### config.mk
export PLATFORM = asap7
export DESIGN_NAME = mem_port_arbiter
export DESIGN_NICKNAME = d
export VERILOG_FILES = /design/src/rtl/mem_port_arbiter.sv
export SDC_FILE = /design/constraint.sdc
export NUM_CORES = 1
export LEC_CHECK = 0
export BUFFER_PORTS_ARGS = -buffer_cell BUFx3_ASAP7_75t_R
export CAP_MARGIN = 20
export CORE_AREA = 1 1 12 17.6
export CORNER = TC
export CTS_BUF_LIST = BUFx16f_ASAP7_75t_R
export CTS_CLUSTER_SIZE = 25
export DETAILED_ROUTE_END_ITERATION = 12
export DIE_AREA = 0 0 13 18.6
export PLACE_DENSITY = 0.9
export SYNTH_ARGS = -nofsm -noshare
export SYNTH_HDL_FRONTEND = slang
export SYNTH_SLANG_ARGS = --single-unit
### constraint.sdc
# times in ps, capacitances in fF
create_clock -name clk -period 890 [get_ports clk]
set_clock_uncertainty 5 [all_clocks]
set_input_delay 222.5 -clock clk [delete_from_list [all_inputs] [get_ports clk]]
set_output_delay 222.5 -clock clk [all_outputs]
set_load 2 [all_outputs]
### src/rtl/mem_port_arbiter.sv
// mem_port_arbiter
// Shares one memory port between an instruction-fetch requester (IF) and a
// data-access requester (D). One transaction is in flight at a time:
//   IDLE -> BUSY_IF/BUSY_D -> DONE -> IDLE
// Optional feature macro: MEMARB_ROUND_ROBIN_EN
//   undefined : on a tie the data request always wins
//   defined   : on a tie the requester not granted last wins (data wins the
//               first tie after reset)
//
// Memory handshake: mem_req is a registered request. mem_addr, mem_wdata,
// mem_we and mem_byte are loaded together with mem_req and held unchanged
// until the memory returns mem_ack=1. The transfer completes on the first
// rising edge where mem_req=1 and mem_ack=1. mem_ack is ignored whenever no
// request is outstanding.
module mem_port_arbiter #(
  parameter int DATA_WIDTH = 32,
  parameter int ADDR_WIDTH = 32
) (
  input  logic                  clk,
  input  logic                  rst,
  // fetch port
  input  logic                  IFReq,
  input  logic [ADDR_WIDTH-1:0] IFAddr,
  output logic [DATA_WIDTH-1:0] IFData,
  output logic                  IFDone,
  // data port
  input  logic                  MemReadM,
  input  logic                  MemWriteM,
  input  logic [ADDR_WIDTH-1:0] AddrM,
  input  logic [DATA_WIDTH-1:0] WriteDataM,
  input  logic                  AddrModeM,
  output logic [DATA_WIDTH-1:0] ReadDataM,
  output logic                  MDone,
  // pipeline stalls
  output logic                  StallF,
  output logic                  StallM,
  // memory side
  output logic                  mem_req,
  output logic                  mem_we,
  output logic [ADDR_WIDTH-1:0] mem_addr,
  output logic [DATA_WIDTH-1:0] mem_wdata,
  output logic                  mem_byte,
  input  logic [DATA_WIDTH-1:0] mem_rdata,
  input  logic                  mem_ack,
  // FSM state, for observation only
  output logic [1:0]            dbg_state
);

  localparam logic [1:0] IDLE    = 2'd0;
  localparam logic [1:0] BUSY_IF = 2'd1;
  localparam logic [1:0] BUSY_D  = 2'd2;
  localparam logic [1:0] DONE    = 2'd3;

  logic [1:0] state;
  logic       dreq;
  logic       any_req;
  logic       grant_d;

  assign dreq    = MemReadM | MemWriteM;
  assign any_req = dreq | IFReq;

`ifdef MEMARB_ROUND_ROBIN_EN
  // 1 = data was granted last; reset value means "IF last" so data wins first tie
  logic last_d;

  // Tie-break: data wins unless it was also the last one granted
  always_comb begin
    grant_d = dreq & (~IFReq | ~last_d);
  end

  // Remember the owner of every grant for the next tie
  always_ff @(posedge clk or posedge rst) begin
    if (rst) begin
      last_d <= 1'b0;
    end else if (state == IDLE && any_req) begin
      last_d <= grant_d;
    end
  end
`else
  // Tie-break: fixed priority, data always wins
  always_comb begin
    grant_d = dreq;
  end
`endif

  // Arbitration FSM: grant in IDLE, wait for ack, one-cycle done, back to IDLE
  always_ff @(posedge clk or posedge rst) begin
    if (rst) begin
      state  <= IDLE;
      IFDone <= 1'b0;
      MDone  <= 1'b0;
    end else begin
      case (state)
        IDLE: begin
          if (any_req) begin
            state <= grant_d ? BUSY_D : BUSY_IF;
          end
        end
        BUSY_IF: begin
          if (mem_ack) begin
            IFDone <= 1'b1;
            state  <= DONE;
          end
        end
        BUSY_D: begin
          if (mem_ack) begin
            MDone <= 1'b1;
            state <= DONE;
          end
        end
        default: begin
          // DONE: the done pulse lasts exactly this one cycle, no new grant
          IFDone <= 1'b0;
          MDone  <= 1'b0;
          state  <= IDLE;
        end
      endcase
    end
  end

  // Memory request registers: loaded at grant, held until ack
  always_ff @(posedge clk or posedge rst) begin
    if (rst) begin
      mem_req   <= 1'b0;
      mem_we    <= 1'b0;
      mem_byte  <= 1'b0;
      mem_addr  <= '0;
      mem_wdata <= '0;
    end else if (state == IDLE && any_req) begin
      mem_req   <= 1'b1;
      mem_we    <= grant_d & MemWriteM;
      mem_byte  <= grant_d & AddrModeM;
      mem_addr  <= grant_d ? AddrM : IFAddr;
      mem_wdata <= grant_d ? WriteDataM : '0;
    end else if ((state == BUSY_IF || state == BUSY_D) && mem_ack) begin
      mem_req <= 1'b0;
    end
  end

  // Read-data capture: only on a completing read, held until the owner's next one
  always_ff @(posedge clk or posedge rst) begin
    if (rst) begin
      IFData    <= '0;
      ReadDataM <= '0;
    end else if (mem_ack) begin
      if (state == BUSY_IF) begin
        IFData <= mem_rdata;
      end else if (state == BUSY_D && !mem_we) begin
        ReadDataM <= mem_rdata;
      end
    end
  end

  assign StallF    = IFReq & ~IFDone;
  assign StallM    = dreq & ~MDone;
  assign dbg_state = state;

endmodule

### asap7_excerpts/config.mk
# Excerpt of asap7/config.mk
# A value set with ?= is a default, which the design's own settings replace.
export DONT_USE_CELLS          = *x1p*_ASAP7* *xp*_ASAP7*
export DONT_USE_CELLS          += SDF* ICG*
export IO_PLACER_H             ?= M4
export IO_PLACER_V             ?= M5
export PLACE_DENSITY ?= 0.60
export MIN_ROUTING_LAYER       ?= M2
export MIN_CLK_ROUTING_LAYER   ?= M4
export MAX_ROUTING_LAYER       ?= M7
### asap7_excerpts/tech.lef
# Excerpt of asap7/lef/asap7_tech_1x_201209.lef
LAYER M2
  TYPE ROUTING ;
  DIRECTION HORIZONTAL ;
  WIDTH 0.018 ;
  PITCH 0.045 0.036 ;
END M2
LAYER M3
  TYPE ROUTING ;
  DIRECTION VERTICAL ;
  PITCH 0.036 ;
  WIDTH 0.018 ;
END M3
LAYER M4
  TYPE ROUTING ;
  DIRECTION HORIZONTAL ;
  PITCH 0.048 ;
  WIDTH 0.024 ;
END M4
LAYER M5
  TYPE ROUTING ;
  DIRECTION VERTICAL ;
  PITCH 0.048 ;
  WIDTH 0.024 ;
END M5
LAYER M6
  TYPE ROUTING ;
  DIRECTION HORIZONTAL ;
  PITCH 0.064 ;
  WIDTH 0.032 ;
END M6
LAYER M7
  TYPE ROUTING ;
  DIRECTION VERTICAL ;
  PITCH 0.064 ;
  WIDTH 0.032 ;
  TYPE ROUTING ;
  DIRECTION VERTICAL ;
END M7
# Excerpt of asap7/lef/asap7sc7p5t_28_R_1x_220121a.lef
SITE asap7sc7p5t
  CLASS CORE ;
  SIZE 0.054 BY 0.270 ;
END asap7sc7p5t
### asap7_excerpts/setRC.tcl
# Excerpt of asap7/setRC.tcl
# kohm/um and fF/um, for estimates until the routed wires are extracted.
set_layer_rc -layer M2 -resistance 4.62311E-02 -capacitance 1.84542E-01
set_layer_rc -layer M3 -resistance 3.63251E-02 -capacitance 1.53955E-01
set_layer_rc -layer M4 -resistance 2.03083E-02 -capacitance 1.89434E-01
set_layer_rc -layer M5 -resistance 1.93005E-02 -capacitance 1.71593E-01
set_layer_rc -layer M6 -resistance 1.18619E-02 -capacitance 1.76146E-01
set_layer_rc -layer M7 -resistance 1.25311E-02 -capacitance 1.47030E-01
set_wire_rc -signal -resistance 3.23151E-02 -capacitance 1.73323E-01
set_wire_rc -clock -resistance 5.13971E-02 -capacitance 1.44549E-01
### asap7_excerpts/cells.lib
/* An excerpt, not the whole library; the values are those that the flow read. It holds, for a
   selection of cell families, the type with the most total area after synthesis of the first run.
   Some cells of the worst setup path after layout of the first run are included. Some of that
   path's arcs have their delay table, in full. Units and nominal conditions, the same in each file,
   are given once. Everything else is left out. */
/* asap7/lib/NLDM/asap7sc7p5t_AO_RVT_TT_nldm_211120.lib.gz */
library (asap7sc7p5t_AO_RVT_TT_nldm_211120) {
  delay_model : table_lookup;
  capacitive_load_unit (1,ff);
  leakage_power_unit : "1pW";
  time_unit : "1ps";
  voltage_unit : "1V";
  nom_temperature : 25;
  nom_voltage : 0.7;
  operating_conditions (PVT_0P7V_25C) {
    process : 1;
    temperature : 25;
    voltage : 0.7;
  }
  cell (AOI21x1_ASAP7_75t_R) {
    area : 0.11664;
    leakage_power () {
      value : 126.959;
    }
    pin (Y) {
      direction : output;
      function : "(!A1 * !B) + (!A2 * !B)";
      max_capacitance : 23.04;
    }
    pin (A1) {
      direction : input;
      capacitance : 1.11252;
      rise_capacitance : 1.09883;
      fall_capacitance : 1.11252;
    }
    pin (A2) {
      direction : input;
      capacitance : 0.963289;
      rise_capacitance : 0.963289;
      fall_capacitance : 0.962465;
    }
    pin (B) {
      direction : input;
      capacitance : 1.13437;
      rise_capacitance : 1.13437;
      fall_capacitance : 1.1324;
    }
  }
}
/* asap7/lib/NLDM/asap7sc7p5t_INVBUF_RVT_TT_nldm_220122.lib.gz */
library (asap7sc7p5t_INVBUF_RVT_TT_nldm_211120) {
  cell (BUFx2_ASAP7_75t_R) {
    area : 0.0729;
    leakage_power () {
      value : 136.426;
    }
    pin (Y) {
      direction : output;
      function : "A";
      max_capacitance : 92.16;
    }
    pin (A) {
      direction : input;
      capacitance : 0.534279;
      rise_capacitance : 0.534279;
      fall_capacitance : 0.53423;
    }
  }
  cell (INVx1_ASAP7_75t_R) {
    area : 0.04374;
    leakage_power () {
      value : 51.1588;
    }
    pin (Y) {
      direction : output;
      function : "!A";
      max_capacitance : 46.08;
    }
    pin (A) {
      direction : input;
      capacitance : 0.619928;
      rise_capacitance : 0.619928;
      fall_capacitance : 0.619647;
    }
  }
}
/* asap7/lib/NLDM/asap7sc7p5t_OA_RVT_TT_nldm_211120.lib.gz */
library (asap7sc7p5t_OA_RVT_TT_nldm_211120) {
  cell (OA21x2_ASAP7_75t_R) {
    area : 0.10206;
    leakage_power () {
      value : 177.822;
    }
    pin (Y) {
      direction : output;
      function : "(A1 * B) + (A2 * B)";
      max_capacitance : 92.16;
    }
    pin (A1) {
      direction : input;
      capacitance : 0.554684;
      rise_capacitance : 0.547145;
      fall_capacitance : 0.554684;
    }
    pin (A2) {
      direction : input;
      capacitance : 0.584891;
      rise_capacitance : 0.583924;
      fall_capacitance : 0.584891;
    }
    pin (B) {
      direction : input;
      capacitance : 0.572654;
      rise_capacitance : 0.572654;
      fall_capacitance : 0.565111;
    }
  }
}
/* asap7/lib/NLDM/asap7sc7p5t_SEQ_RVT_TT_nldm_220123.lib */
library (asap7sc7p5t_SEQ_RVT_TT_nldm_220123) {
  cell (DFFASRHQNx1_ASAP7_75t_R) {
    area : 0.37908;
    leakage_power () {
      value : 288.555;
    }
    pin (QN) {
      direction : output;
      function : "IQN";
      max_capacitance : 46.08;
    }
    pin (CLK) {
      direction : input;
      capacitance : 0.462899;
      rise_capacitance : 0.462899;
      fall_capacitance : 0.461096;
    }
    pin (D) {
      direction : input;
      capacitance : 0.561679;
      rise_capacitance : 0.561679;
      fall_capacitance : 0.558755;
    }
    pin (RESETN) {
      direction : input;
      capacitance : 0.73979;
      rise_capacitance : 0.73979;
      fall_capacitance : 0.737324;
    }
    pin (SETN) {
      direction : input;
      capacitance : 1.07945;
      rise_capacitance : 1.07724;
      fall_capacitance : 1.07945;
    }
    ff (IQN,IQNN) {
      clear : "!SETN";
      clocked_on : "CLK";
      next_state : "!D";
      preset : "!RESETN";
    }
  }
}
/* asap7/lib/NLDM/asap7sc7p5t_SIMPLE_RVT_TT_nldm_211120.lib.gz */
library (asap7sc7p5t_SIMPLE_RVT_TT_nldm_211120) {
  lu_table_template (delay_template_7x7_x1) {
    variable_1 : input_net_transition;
    variable_2 : total_output_net_capacitance;
  }
  cell (AND2x2_ASAP7_75t_R) {
    area : 0.08748;
    pin (Y) {
      direction : output;
      function : "(A * B)";
      max_capacitance : 92.16;
      timing () {
        related_pin : "B";
        timing_sense : positive_unate;
        timing_type : combinational;
        cell_rise (delay_template_7x7_x1) {
          index_1 ("5, 10, 20, 40, 80, 160, 320");
          index_2 ("1.44, 2.88, 5.76, 11.52, 23.04, 46.08, 92.16");
          values ( \
            "19.3874, 22.9997, 29.2926, 41.028, 63.9819, 109.645, 200.823", \
            "21.042, 24.6474, 30.9179, 42.684, 65.5665, 111.298, 202.421", \
            "24.0901, 27.6689, 33.958, 45.7099, 68.6626, 114.338, 205.529", \
            "29.1856, 32.8519, 39.2134, 50.9233, 73.883, 119.549, 210.757", \
            "35.9253, 39.6315, 46.0417, 57.8838, 80.9535, 126.654, 217.862", \
            "44.7857, 48.6958, 55.1477, 66.9493, 90.0904, 136.087, 227.247", \
            "55.5272, 59.9823, 66.7524, 78.5316, 101.355, 147.208, 238.648" \
          );
        }
      }
    }
    pin (A) {
      direction : input;
      capacitance : 0.483326;
      rise_capacitance : 0.483326;
      fall_capacitance : 0.470103;
    }
    pin (B) {
      direction : input;
      capacitance : 0.526322;
      rise_capacitance : 0.526025;
      fall_capacitance : 0.526322;
    }
  }
  cell (OR2x2_ASAP7_75t_R) {
    area : 0.08748;
    pin (Y) {
      direction : output;
      function : "(A) + (B)";
      max_capacitance : 92.16;
      timing () {
        related_pin : "A";
        timing_sense : positive_unate;
        timing_type : combinational;
        cell_rise (delay_template_7x7_x1) {
          index_1 ("5, 10, 20, 40, 80, 160, 320");
          index_2 ("1.44, 2.88, 5.76, 11.52, 23.04, 46.08, 92.16");
          values ( \
            "18.6901, 22.0981, 28.1946, 39.828, 62.7458, 108.406, 199.599", \
            "20.4722, 23.8963, 29.9956, 41.6585, 64.5177, 110.19, 201.386", \
            "23.8738, 27.2537, 33.3505, 44.9818, 67.9109, 113.58, 204.769", \
            "29.8404, 33.2585, 39.3659, 51.0192, 73.9424, 119.623, 210.833", \
            "38.0545, 41.5903, 47.7519, 59.4375, 82.4002, 128.119, 219.318", \
            "49.3226, 53.1537, 59.5114, 71.1667, 94.0914, 140.148, 231.045", \
            "64.564, 68.8534, 75.5982, 87.3846, 110.06, 155.715, 246.854" \
          );
        }
      }
    }
    pin (A) {
      direction : input;
      capacitance : 0.506717;
      rise_capacitance : 0.495458;
      fall_capacitance : 0.506717;
    }
    pin (B) {
      direction : input;
      capacitance : 0.520764;
      rise_capacitance : 0.520764;
      fall_capacitance : 0.519559;
    }
  }
}
**Yosys cells after proc, flatten, opt, wreduce, memory -nomap -nowiden**

Index checks and enable logic that the tools add are counted.

- Mux-type cells: 11
- Reductions and logical operators: 15
- Bitwise logic cells: 11
- Equal/unequal tests: 6

Operator list:

| kind | number |
|---|---|
| 32-bit 2-to-1 mux | 2 |
| 2-bit AND reduction | 4 |
| 2-bit 2-to-1 mux | 3 |
| 2-bit != test (second input constant) | 3 |
| 2-bit OR reduction | 3 |
| 1-bit inverter | 5 |
| 1-bit bitwise AND | 4 |
| 1-bit one-hot mux with 2 select lines | 2 |
| 2-bit one-hot mux with 2 select lines | 1 |
| 1-bit logical AND | 3 |
| 1-bit 2-to-1 mux | 3 |
| 3-bit AND reduction | 1 |
| 2-bit by 1-bit == test with 1-bit output (second input constant) | 1 |
| 2-bit == test (second input constant) | 1 |
| 2-bit zero test | 1 |
| 2-bit by 1-bit != test with 1-bit output (second input constant) | 1 |
| 1-bit bitwise OR | 2 |
| 2-bit nonzero test | 1 |
| 1-bit zero test | 1 |
| 1-bit logical OR | 1 |

- Input port bits: 135
- Logic and storage cells: 53
- Register bits after elaboration: 135
- Output and inout bits: 137

**Longest topological paths before layout**

Gate-level depths: netlist of the first run.

- Depth after elaboration: 5
- Mapped depth: 7

**Least setup slack after synthesis of the first run**

Ideal clock, no wire load.

- Kind: input port to output port
- Start point: input port MemWriteM
- End point: output port StallM
- Stages: 4
- Slack: 336.3 ps
- Data required time: 662.5 ps
- Buffers on the path: 2
- Arrival: 326.2 ps
- Path through: BUFx4f -> OR2x2 -> BUFx2 -> AND2x2

- Cells in the longest elaborated chain, start to end: 2

Ends and longest elaborated chain:

| item | RTL line | RTL |
|---|---|---|
| start, declared | 28 | `input logic MemWriteM,` |
| 1-bit bitwise OR | 59 | `assign dreq = MemReadM \| MemWriteM;` |
| 1-bit bitwise AND | 155 | `assign StallM = dreq & ~MDone;` |
| end, declared | 36 | `output logic StallM,` |

Every way passes these cells.

**Worst setup path after layout of the first run**

Same ends and word-level chain as after synthesis.

**Use of the excerpt's cells after synthesis of the first run**

Cells by type:

| library cell | number | area of all instances (sq um) |
|---|---|---|
| DFFASRHQNx1 | 135 | 51.176 |
| AOI21x1 | 64 | 7.465 |
| INVx1 | 169 | 7.392 |
| OA21x2 | 67 | 6.838 |
| BUFx2 | 53 | 3.864 |
| AND2x2 | 3 | 0.262 |
| OR2x2 | 1 | 0.087 |
| types not in the excerpt (15) | 189 | 19.348 |
| total | 681 | 96.432 |

**Worst setup path after layout of the first run, arc by arc**

Extracted parasitics: loads include the wires, and delays are computed at the effective capacitance, not at the whole load.

- Kind: input port to output port
- Arrival at the input port: 222.5 ps

Arc by arc:

| library cell | pins | edge in and out | wire delay to the input (ps) | slew at the input (ps) | fanout | load (fF) | cell delay (ps) |
|---|---|---|---|---|---|---|---|
| BUFx3 | A -> Y | rise -> rise | 0.0 | 0.1 | 36 | 26.77 | 46.5 |
| OR2x2 | A -> Y | rise -> rise | 2.4 | 88.2 | 34 | 22.88 | 80.2 |
| AND2x2 | B -> Y | rise -> rise | 6.6 | 113.9 | 1 | 0.94 | 38.4 |
| BUFx3 | A -> Y | rise -> rise | 0.1 | 12.8 | 1 | 2.24 | 19.3 |

- Arrival: 416.3 ps
- Data required time: 662.5 ps
- Slack: 246.2 ps

==> results of run 1 <==
-- how the worst max path moves through the flow --
stage | depth (start not counted) | to
after global routing | 4 | StallM
after detailed placement | 4 | mem_wdata[16]
after CTS | 4 | StallM
after floorplan | 1 | IFData[0]
final | 4 | StallM
after global placement | 4 | mem_wdata[0]
-- cells by family after synthesis --
family	after synthesis	synth area share (%)
AND/OR/NAND/NOR	108	11.3
flip-flops	135	53.1
buffers and inverters	233	13.0
other	1	0.0454
XOR/XNOR	1	0.166
AO/OA/AOI/OAI	203	22.4
-- synth_stat cells --
library cell / number / area, sq um
AND2x2: 3 / 0.262
AND3x1: 1 / 0.0875
AND4x1: 32 / 3.27
AND5x1: 32 / 3.73
AO21x1: 39 / 3.41
AO32x1: 33 / 3.85
AOI21x1: 64 / 7.46
BUFx2: 53 / 3.86
BUFx3: 4 / 0.350
BUFx4f: 2 / 0.233
BUFx6f: 5 / 0.729
DFFASRHQNx1: 135 / 51.2
INVx1: 169 / 7.39
NAND2x1: 2 / 0.175
NAND2x2: 1 / 0.146
NOR2x1: 1 / 0.0875
OA21x2: 67 / 6.84
OR2x2: 1 / 0.0875
OR3x1: 34 / 2.97
OR4x1: 1 / 0.102
TIEHIx1: 1 / 0.0437
XOR2x2: 1 / 0.160
-- cell usage in the layout, fill, tap and decap left out --
master       count
AND5x1          32
BUFx3          277
TIEHIx1        135
OR4x1            1
NAND2x2          1
NAND2x1          2
OR2x2            1
DFFASRHQNx1    135
NOR2x1           1
AO32x1          33
INVx5            3
AND4x1          32
INVx1          170
OA21x2          67
INVx2            4
AND3x1           1
AOI21x1         64
INVx3            3
AO21x1          39
INVx4            4
XOR2x2           1
AND2x2           3
OR3x1           34
BUFx16f         17
-- registers in the layout, summed over array words and instances, names as in the netlist --
name and cells:
IFData 32, ReadDataM 32, mem_addr 32, mem_wdata 32
dbg_state 2, IFDone 1, MDone 1, mem_byte 1
mem_req 1, mem_we 1
-- stage by stage --
stage                     instances  instance area (sq um)  total power [mW]  utilization, %
final                          1182                    132              1.03            72.8
after global routing           1182                    132              1.07            72.8
after CTS                      1182                    132              1.04            72.8
after detailed placement       1150                    125             0.816            69.2
after global placement         1150                    125             0.809            69.2
after floorplan                 815                    102             0.657               -
-- routing by layer --
metal	routed length (um)	share of wire [%]
M3	1180	50
M5	171	7.3
M2	665	28
M7	0	0
M6	0	0
M4	322	14
-- power groups by stage --
stage          combinational (mW)  sequential (mW)  clock, mW
6_report                    0.447            0.365      0.221
5_1_grt                     0.467            0.371      0.228
4_1_cts                     0.449            0.365      0.222
3_5_place_dp                0.447            0.369          0
3_3_place_gp                0.442            0.368          0
2_1_floorplan               0.303            0.353          0
-- final cells by class --
class,count,area share [%]
Tie cell,135,4.49
Clock inverter,15,0.843
Sequential cell,135,38.9
Multi-Input combinational cell,312,24.8
Inverter,169,5.65
Timing Repair Buffer,277,18.4
Clock buffer,17,4.15
Tap cell,122,2.71
-- worst register-to-register path, stage by stage (launching register included) --
cell and delay (ps):
DFFASRHQNx1 149, AND2x2 127, NAND2x2 160, AO32x1 88
==> results.md, run 1 <==
* Status: finished clean
* Hold Crit Endpoint: IFData[27]
* Initial DRT Pass Iterations at 4
* Sequential-to-total area share from yosys stat at 53.1%
* Vias per cell at 6.60
* Post-Syn Area at 96.4 sq um
* CTS tree: built
* Req. time, crit path at 663 ps
* IO Count at 272
* Internal power at 668 uW
* Sw Share at 35.3%
* Clock Sinks at 135
* CTS max path bufs at 2
* Leakage power at 95.7 nW
* Most common cell on crit path: BUFx3
* M3 Use GR at 23.9%
* GRT Util Overall at 11.8%
* First-pass GRT wire length at 3.68 mm
* Largest net degree at the start of global routing at 75
* Total of max-cap violations at 0
* M4 Use GR at 6.01%
* WP data arrival at 416 ps
* Post_cts resized at 0
* Max_slew headroom at 18.8%
* Hold Crit Start: IFData[27]
* Final Critical Period at 644 ps
* Syn avg cell area at 0.142 sq um
* Dpl hpwl at 1.71 mm
* Post-synth cell types at 22
* Worst Path Buf+Inv at 2
* Footprint of the multi-input gates at 32.6 sq um
* Setup bufs post-CTS at 0
* Die width at 13 um
* Chip height at 18.6 um
* Clock slew at reported path FFs at 11 ps
* Clock latency on the worst-skew pair at 58 ps
* M2 Use GR at 23.3%
* Crit path kind: in -> out
* Yosys reg bits at 135
* DR DRC count at 0
* Row cnt at 61
* R2r startpoint: dbg_state[0]
* # diodes at 0
* Critical path origin: MemWriteM
* Die area at 242 sq um
* FMAX at 1550 MHz
* Vias in the first global route at 7388
* Post-route setup TNS at 0 ps
* Biggest fanout along the worst timing path at 36
* R2r worst-path depth at 3
* CP max stage cell: OR2x2
* Startpoint type of the worst setup path: input pin
* Buffers on Ports at 271
* PD cells at 7850 nW/um^2
* H-tree depth at 4
* Final ANT Viol Nets at 0
* Final hold slack at 52.3 ps
* Initial core utilization at 53.4%
* Layout fillers at 897
* Crit path cell chain: BUFx3 > OR2x2 > AND2x2 > BUFx3
* First DRT Iteration DRCs at 243
* Reg2Reg Setup Slack at 338 ps
* Setup repair after global routing missed its margin: no
* Peak VDD IR at 4.52 mV
* Fraction of layout cells with a size suffix above 1 at 35.9%
* Min-delay worst type: reg -> reg
* Final Slew Violations at 0
* GR peak layer: M3
* Crit-path leading delay family: simple AND/OR/NAND/NOR gates
* Worst setup EP type: primary output
* Clk pwr share at 21.4%
* Reg area at 51.2 sq um
* Final setup viols at 0
* Tightest Pin Transition at 260 ps
* Placer Congestion at 0.553
* DR vias at 7807
* DR WL/cell at 1.98 um
* Area Overhead vs Synth at 36.4%
* Core area at 181 sq um
* Clock root cell: BUFx16f
* Logic gate share of total power at 43.3%
* Critical path's largest stage delay at 80 ps
* Global route overflow at 0
* Worst slack, placed at 240 ps
* NetSw at 365 uW
* Synth Instances at 681
* Worst hold stages at 1
* Post-route setup slack at 246 ps
* Synth Warn # at 1
* Sequential Power Share at 35.4%
* Reg2reg end: mem_wdata[1]
* CTS Buf Count at 17
* Hold Violations, Final at 0
* Nets at 1182
* WL final at 2.34 mm
* CTS Hold Bufs at 0
* Final Cycle Share at 72.3%
No activity file was read; power rests on OpenSTA's default activity.
==> run 2: changes to the inputs <==
CORE_AREA = 1 1 13 19.1   (was 1 1 12 17.6)
DIE_AREA = 0 0 14 20.1   (was 0 0 13 18.6)
PLACE_DENSITY = 0.82   (was 0.9)
clock period = 590 ps   (was 890 ps; I/O delays follow)
==> run 2 against run 1 <==
Against the previous run: critical path depth stayed put; combinational power is 55% higher; register-to-register slack worse by 110 ps; clock power is 47% higher; wire length is 3.6% higher; sequential share of layout area is 0.22 points lower; first-iteration DRC count is 52% lower; power is 50% higher; final cell count is 1.4% higher; die area is 16% higher.
==> results.md, run 2 (synthesis results as in run 1) <==
* Status: finished clean
* CTS max path bufs at 2 (unchanged)
* Crit-path leading delay family: buffers and inverters
* DR DRC count at 0 (unchanged)
* CTS Hold Bufs at 0 (unchanged)
* PD cells at 11700 nW/um^2 (+49%)
* Initial core utilization at 45.3% (-8.1 points)
* Crit path kind: in -> out
* GRT Util Overall at 10.6% (-1.2 points)
* Biggest fanout along the worst timing path at 36 (unchanged)
* H-tree depth at 4 (unchanged)
* Final hold slack at 52.6 ps (+0.274 ps)
* Core area at 213 sq um (+18%)
* Die width at 14 um (+7.7%)
* Req. time, crit path at 438 ps (-225 ps)
* Clock latency on the worst-skew pair at 61 ps (+3 ps)
* Most common cell on crit path: BUFx3
* Clock Sinks at 135 (unchanged)
* Setup repair after global routing missed its margin: no
* Hold Violations, Final at 0 (unchanged)
* Final Util at 62.2% (-11 points)
* Worst setup EP type: primary output
* WL final at 2.43 mm (+3.6%)
* Global route overflow at 0 (unchanged)
* Final setup viols at 0 (unchanged)
* Nets at 1189 (+0.59%)
* Total of max-cap violations at 0 (unchanged)
* Post-route cell area at 132 sq um (+0.58%)
* Dpl hpwl at 1.76 mm (+2.7%)
* Clk pwr share at 20.9% (-0.5 points)
* DP Area at 126 sq um (+0.77%)
* CTS tree: built
* Final Cycle Share at 73.0%
* Placer Congestion at 0.560 (+1.2%)
* Startpoint type of the worst setup path: input pin
* Clock root cell: BUFx16f
* CTS Buf Count at 17 (unchanged)
* First DRT Iteration DRCs at 117 (-52%)
* Final Slew Violations at 0 (unchanged)
* Tightest Pin Transition at 238 ps (-22.3 ps)
* First-pass GRT wire length at 3.82 mm (+3.6%)
* Sw Share at 35.1% (-0.22 points)
* NetSw at 545 uW (+49%)
* Peak VDD IR at 2.97 mV (-34%)
* Sequential Power Share at 34.4% (-1.0 points)
* Post-route setup TNS at 0 ps (unchanged)
* Crit path cell chain: BUFx3 > OR2x2 > AND2x2 > BUFx3
* Internal power at 1.01 mW (+51%)
* WP data arrival at 278 ps (-138 ps)
* Leakage power at 96.3 nW (+0.62%)
* Clock slew at reported path FFs at 11 ps (about the same)
* Buffers on Ports at 271 (unchanged)
* Most frequent cells in the layout: BUFx3 (283), INVx1 (173), DFFASRHQNx1 (135), TIEHIx1 (135), OA21x2 (67)
* Critical path's largest stage delay at 47 ps (-33 ps)
* Logic gate share of total power at 44.7% (+1.4 points)
* Area Overhead vs Synth at 37.2%
* Chip height at 20.1 um (+8.1%)
* Final ANT Viol Nets at 0 (unchanged)
* Die area at 281 sq um (+16%)
* DR vias at 7827 (+0.26%)
* Row cnt at 66 (+8.2%)
* Final Critical Period at 431 ps
* Setup bufs post-CTS at 0 (unchanged)
* Vias in the first global route at 7524 (+1.8%)
* Worst Path Buf+Inv at 2 (unchanged)
* FMAX at 2320 MHz
* Initial DRT Pass Iterations at 4 (unchanged)
* Most common cell after layout, fill and taps aside: BUFx3
* Fraction of layout cells with a size suffix above 1 at 36.1% (+0.14 points)
* Max_slew headroom at 25.7% (+7.0 points)
* CP max stage cell: BUFx3
* IO Count at 272 (unchanged)
* Min-delay worst type: reg -> reg
* Vias per cell at 6.53 (-1.2%)
* DR WL/cell at 2.02 um (+2.1%)
* # diodes at 0 (unchanged)
* Reg2Reg Setup Slack at 225 ps (-112 ps)
* Post_cts resized at 0 (unchanged)
* Largest net degree at the start of global routing at 79 (+5.3%)
-- run 2: worst paths after layout --
check / startpoint / end / cells past startpoint
setup reg to reg: dbg_state[1] / mem_wdata[7] / 4
setup / recovery: MemWriteM / StallM / 4
hold reg to reg: IFData[21] / IFData[21] / 1
max in group asynchronous: rst / ReadDataM[4] / 3
hold / removal: IFData[21] / IFData[21] / 1
min in group asynchronous: rst / ReadDataM[24] / 2
-- run 2: layer usage --
layer,routed length [um],share of wire (%),global-route usage [%]
M2,720,30,20.4
M6,0,0,0
M5,167,6.9,5.23
M4,305,13,5.23
M3,1230,51,21.5
M7,0,0,0
-- run 2: cell type report --
type                            instances  area (sq um)
Multi-Input combinational cell        312          32.6
Timing Repair Buffer                  284          24.9
Sequential cell                       135          51.2
Inverter                              169          7.44
Tap cell                              132          3.85
Fill cell                            1111          80.4
Clock buffer                           17          5.45
Clock inverter                         15         0.904
Tie cell                              135          5.90
-- run 2: stage by stage --
step                setup WS, ps  total power [mW]  std cells
finish                       159              1.55       1199
global route                 154              1.60       1199
CTS                          160              1.56       1199
detailed placement           146              1.24       1167
global placement             151              1.23       1167
floorplan                   73.2             0.991        815
-- run 2: power groups by stage --
stage	sequential [mW]	clock [mW]	combinational, mW
after global routing	0.541	0.335	0.728
after detailed placement	0.540	0	0.698
after floorplan	0.533	0	0.457
after CTS	0.535	0.327	0.699
final	0.534	0.324	0.694
after global placement	0.538	0	0.691
-- run 2: worst reg2reg max path: stages, from the launching register on --
cell and delay, ps:
DFFASRHQNx1 59, BUFx3 56, AND2x2 48, NAND2x2 92, AO32x1 82
==> run 3: changes to the inputs <==
CORE_AREA = 1 1 12.4 18.2   (was 1 1 13 19.1)
DIE_AREA = 0 0 13.4 19.2   (was 0 0 14 20.1)
PLACE_DENSITY = 0.85   (was 0.82)
clock period = 430 ps   (was 590 ps; I/O delays follow)
==> run 3 against run 2 <==
Against the previous run: final cell count shrank 0.25%; sequential power grew 37%; clock power grew 37%; worst hold slack lost 0.30 ps; count of clock-buffer cells in the layout is the same; final area grew 0.28%; first-iteration DRC count grew 120%; register-to-register slack lost 120 ps; highest routed layer unchanged.
==> results.md, run 3 (synthesis results as in run 1) <==
* Final Slew Violations at 0 (unchanged)
* CTS max path bufs at 2 (unchanged)
* Global route overflow at 0 (unchanged)
* Layout fillers at 1052 (-5.3%)
* Leakage power at 97.3 nW (+0.99%)
* Status: finished clean
* Placer Congestion at 0.567 (+1.3%)
* CTS Buf Count at 17 (unchanged)
* WP data arrival at 240 ps (-38 ps)
* Nets at 1193 (+0.34%)
* Internal power at 1.39 mW (+38%)
* Most common cell after layout, fill and taps aside: BUFx3
* First DRT Iteration DRCs at 259 (+120%)
* Worst slack, placed at 80.5 ps (-65.5 ps)
* Final Critical Period at 353 ps
* Final setup viols at 0 (unchanged)
* Biggest fanout along the worst timing path at 36 (unchanged)
* Crit path cell chain: BUFx3 > OR2x2 > AND2x2 > BUFx3
* DR WL/cell at 2.04 um (+0.75%)
* GRT Util Overall at 11.6% (+0.99 points)
* Die width at 13.4 um (-4.3%)
* Die area at 257 sq um (-8.6%)
* Post-route setup slack at 77.3 ps (-81.9 ps)
* Largest net degree at the start of global routing at 69 (-13%)
* Crit path kind: in -> out
* # diodes at 0 (unchanged)
* CTS Hold Bufs at 0 (unchanged)
* Most common cell on crit path: BUFx3
* Clk pwr share at 20.8% (about the same)
* Post_cts resized at 0 (unchanged)
* Hold Violations, Final at 0 (unchanged)
* Req. time, crit path at 318 ps (-120 ps)
* Setup bufs post-CTS at 0 (unchanged)
* Footprint of the multi-input gates at 32.6 sq um (unchanged)
* DR vias at 7841 (+0.18%)
* H-tree depth at 4 (unchanged)
* Initial DRT Pass Iterations at 4 (unchanged)
* Sw Share at 35.1% (about the same)
* Tightest Pin Transition at 167 ps (-70.2 ps)
* End point of the critical path: StallM
* Vias per cell at 6.56 (+0.43%)
* Final Cycle Share at 82.0%
* Clock root cell: BUFx16f
* Critical path's largest stage delay at 47 ps (about the same)
* Chip height at 19.2 um (-4.5%)
* CP max stage cell: BUFx3
* IO Count at 272 (unchanged)
* Clock latency on the worst-skew pair at 60 ps (about the same)
* Logic gate share of total power at 44.8% (about the same)
* FMAX at 2840 MHz
* Dpl hpwl at 1.77 mm (+0.83%)
* Startpoint type of the worst setup path: input pin
* Critical path origin: MemWriteM
* Worst setup EP type: primary output
* Final hold slack at 52.3 ps (-0.297 ps)
* Non-Filler Instances at 1196 (-0.25%)
* R2r startpoint: dbg_state[1]
* Power after layout at 2.14 mW (+38%)
* Final ANT Viol Nets at 0 (unchanged)
* Total of max-cap violations at 0 (unchanged)
* Placed cell count at 1165 (-0.17%)
* Clock slew at reported path FFs at 10 ps (about the same)
* PD cells at 16100 nW/um^2 (+37%)
* WL final at 2.44 mm (+0.49%)
* DR DRC count at 0 (unchanged)
* Max_slew headroom at 47.7% (+22 points)
* Area Overhead vs Synth at 37.5%
* Clock Sinks at 135 (unchanged)
* Fraction of layout cells with a size suffix above 1 at 36.4% (+0.37 points)
* R2r worst-path depth at 5 (+1)
* Sequential Power Share at 34.4% (about the same)
* Vias in the first global route at 7493 (-0.41%)
* Peak VDD IR at 5.15 mV (+74%)
* Core area at 193 sq um (-9.3%)
* NetSw at 751 uW (+38%)
* Post-route setup TNS at 0 ps (unchanged)
* Reg2reg end: mem_addr[10]
* CTS tree: built
* Setup repair after global routing missed its margin: no
* Min-delay worst type: reg -> reg
* Buffers on Ports at 271 (unchanged)
* Most frequent cells in the layout: BUFx3 (283), INVx1 (171), DFFASRHQNx1 (135), TIEHIx1 (135), OA21x2 (67)
* Reg2Reg Setup Slack at 106 ps (-120 ps)
* Row cnt at 63 (-4.5%)
* First-pass GRT wire length at 3.78 mm (-0.92%)
* Initial core utilization at 50.0% (+4.6 points)
* Reg area at 51.2 sq um (unchanged)
==> run 3: worst min path at each step <==
stage,startpoint,to,depth (start not counted),slack [ps]
finish,ReadDataM[30],ReadDataM[30],1,52
floorplan,IFData[10],IFData[10],1,51
detailed placement,ReadDataM[30],ReadDataM[30],1,53
CTS,ReadDataM[30],ReadDataM[30],1,53
global route,IFData[20],IFData[20],1,54
global placement,IFData[27],IFData[27],1,53
==> run 3: worst max-delay path: cells and delay by family <==
family	cells	cell delay, ps
buf+inv	2	65
simple gates	2	61
==> run 3: per-stage QoR <==
step / cell area, sq um / utilization (%)
4_1_cts: 133 / 68.8
6_report: 133 / 68.8
3_3_place_gp: 126 / 65.5
2_1_floorplan: 102 / -
3_5_place_dp: 126 / 65.5
5_1_grt: 133 / 68.8
==> run 3: final cells by class <==
type                    instances  area share [%]
inverters                     169            5.61
well taps                     126            2.77
clock inverters                14           0.649
multi-input cells             312            24.6
flip-flops and latches        135            38.6
clock buffers                  17            4.11
repair buffers                288            19.2
tie cells                     135            4.45
==> run 3: power groups by stage <==
stage	logic [mW]	registers, mW	clock network [mW]
final	0.957	0.734	0.445
after global placement	0.950	0.739	0
after CTS	0.963	0.735	0.447
after global routing	1.00	0.744	0.459
after detailed placement	0.960	0.742	0
after floorplan	0.628	0.730	0
==> run 3: metal layers <==
layer	track usage [%]	up-vias	wire [um]
M1	-	2904	-
M2	21.9	4141	709
M3	23.9	612	1230
M4	5.73	184	306
M5	5.89	0	189
M6	0	0	0
M7	0	-	0
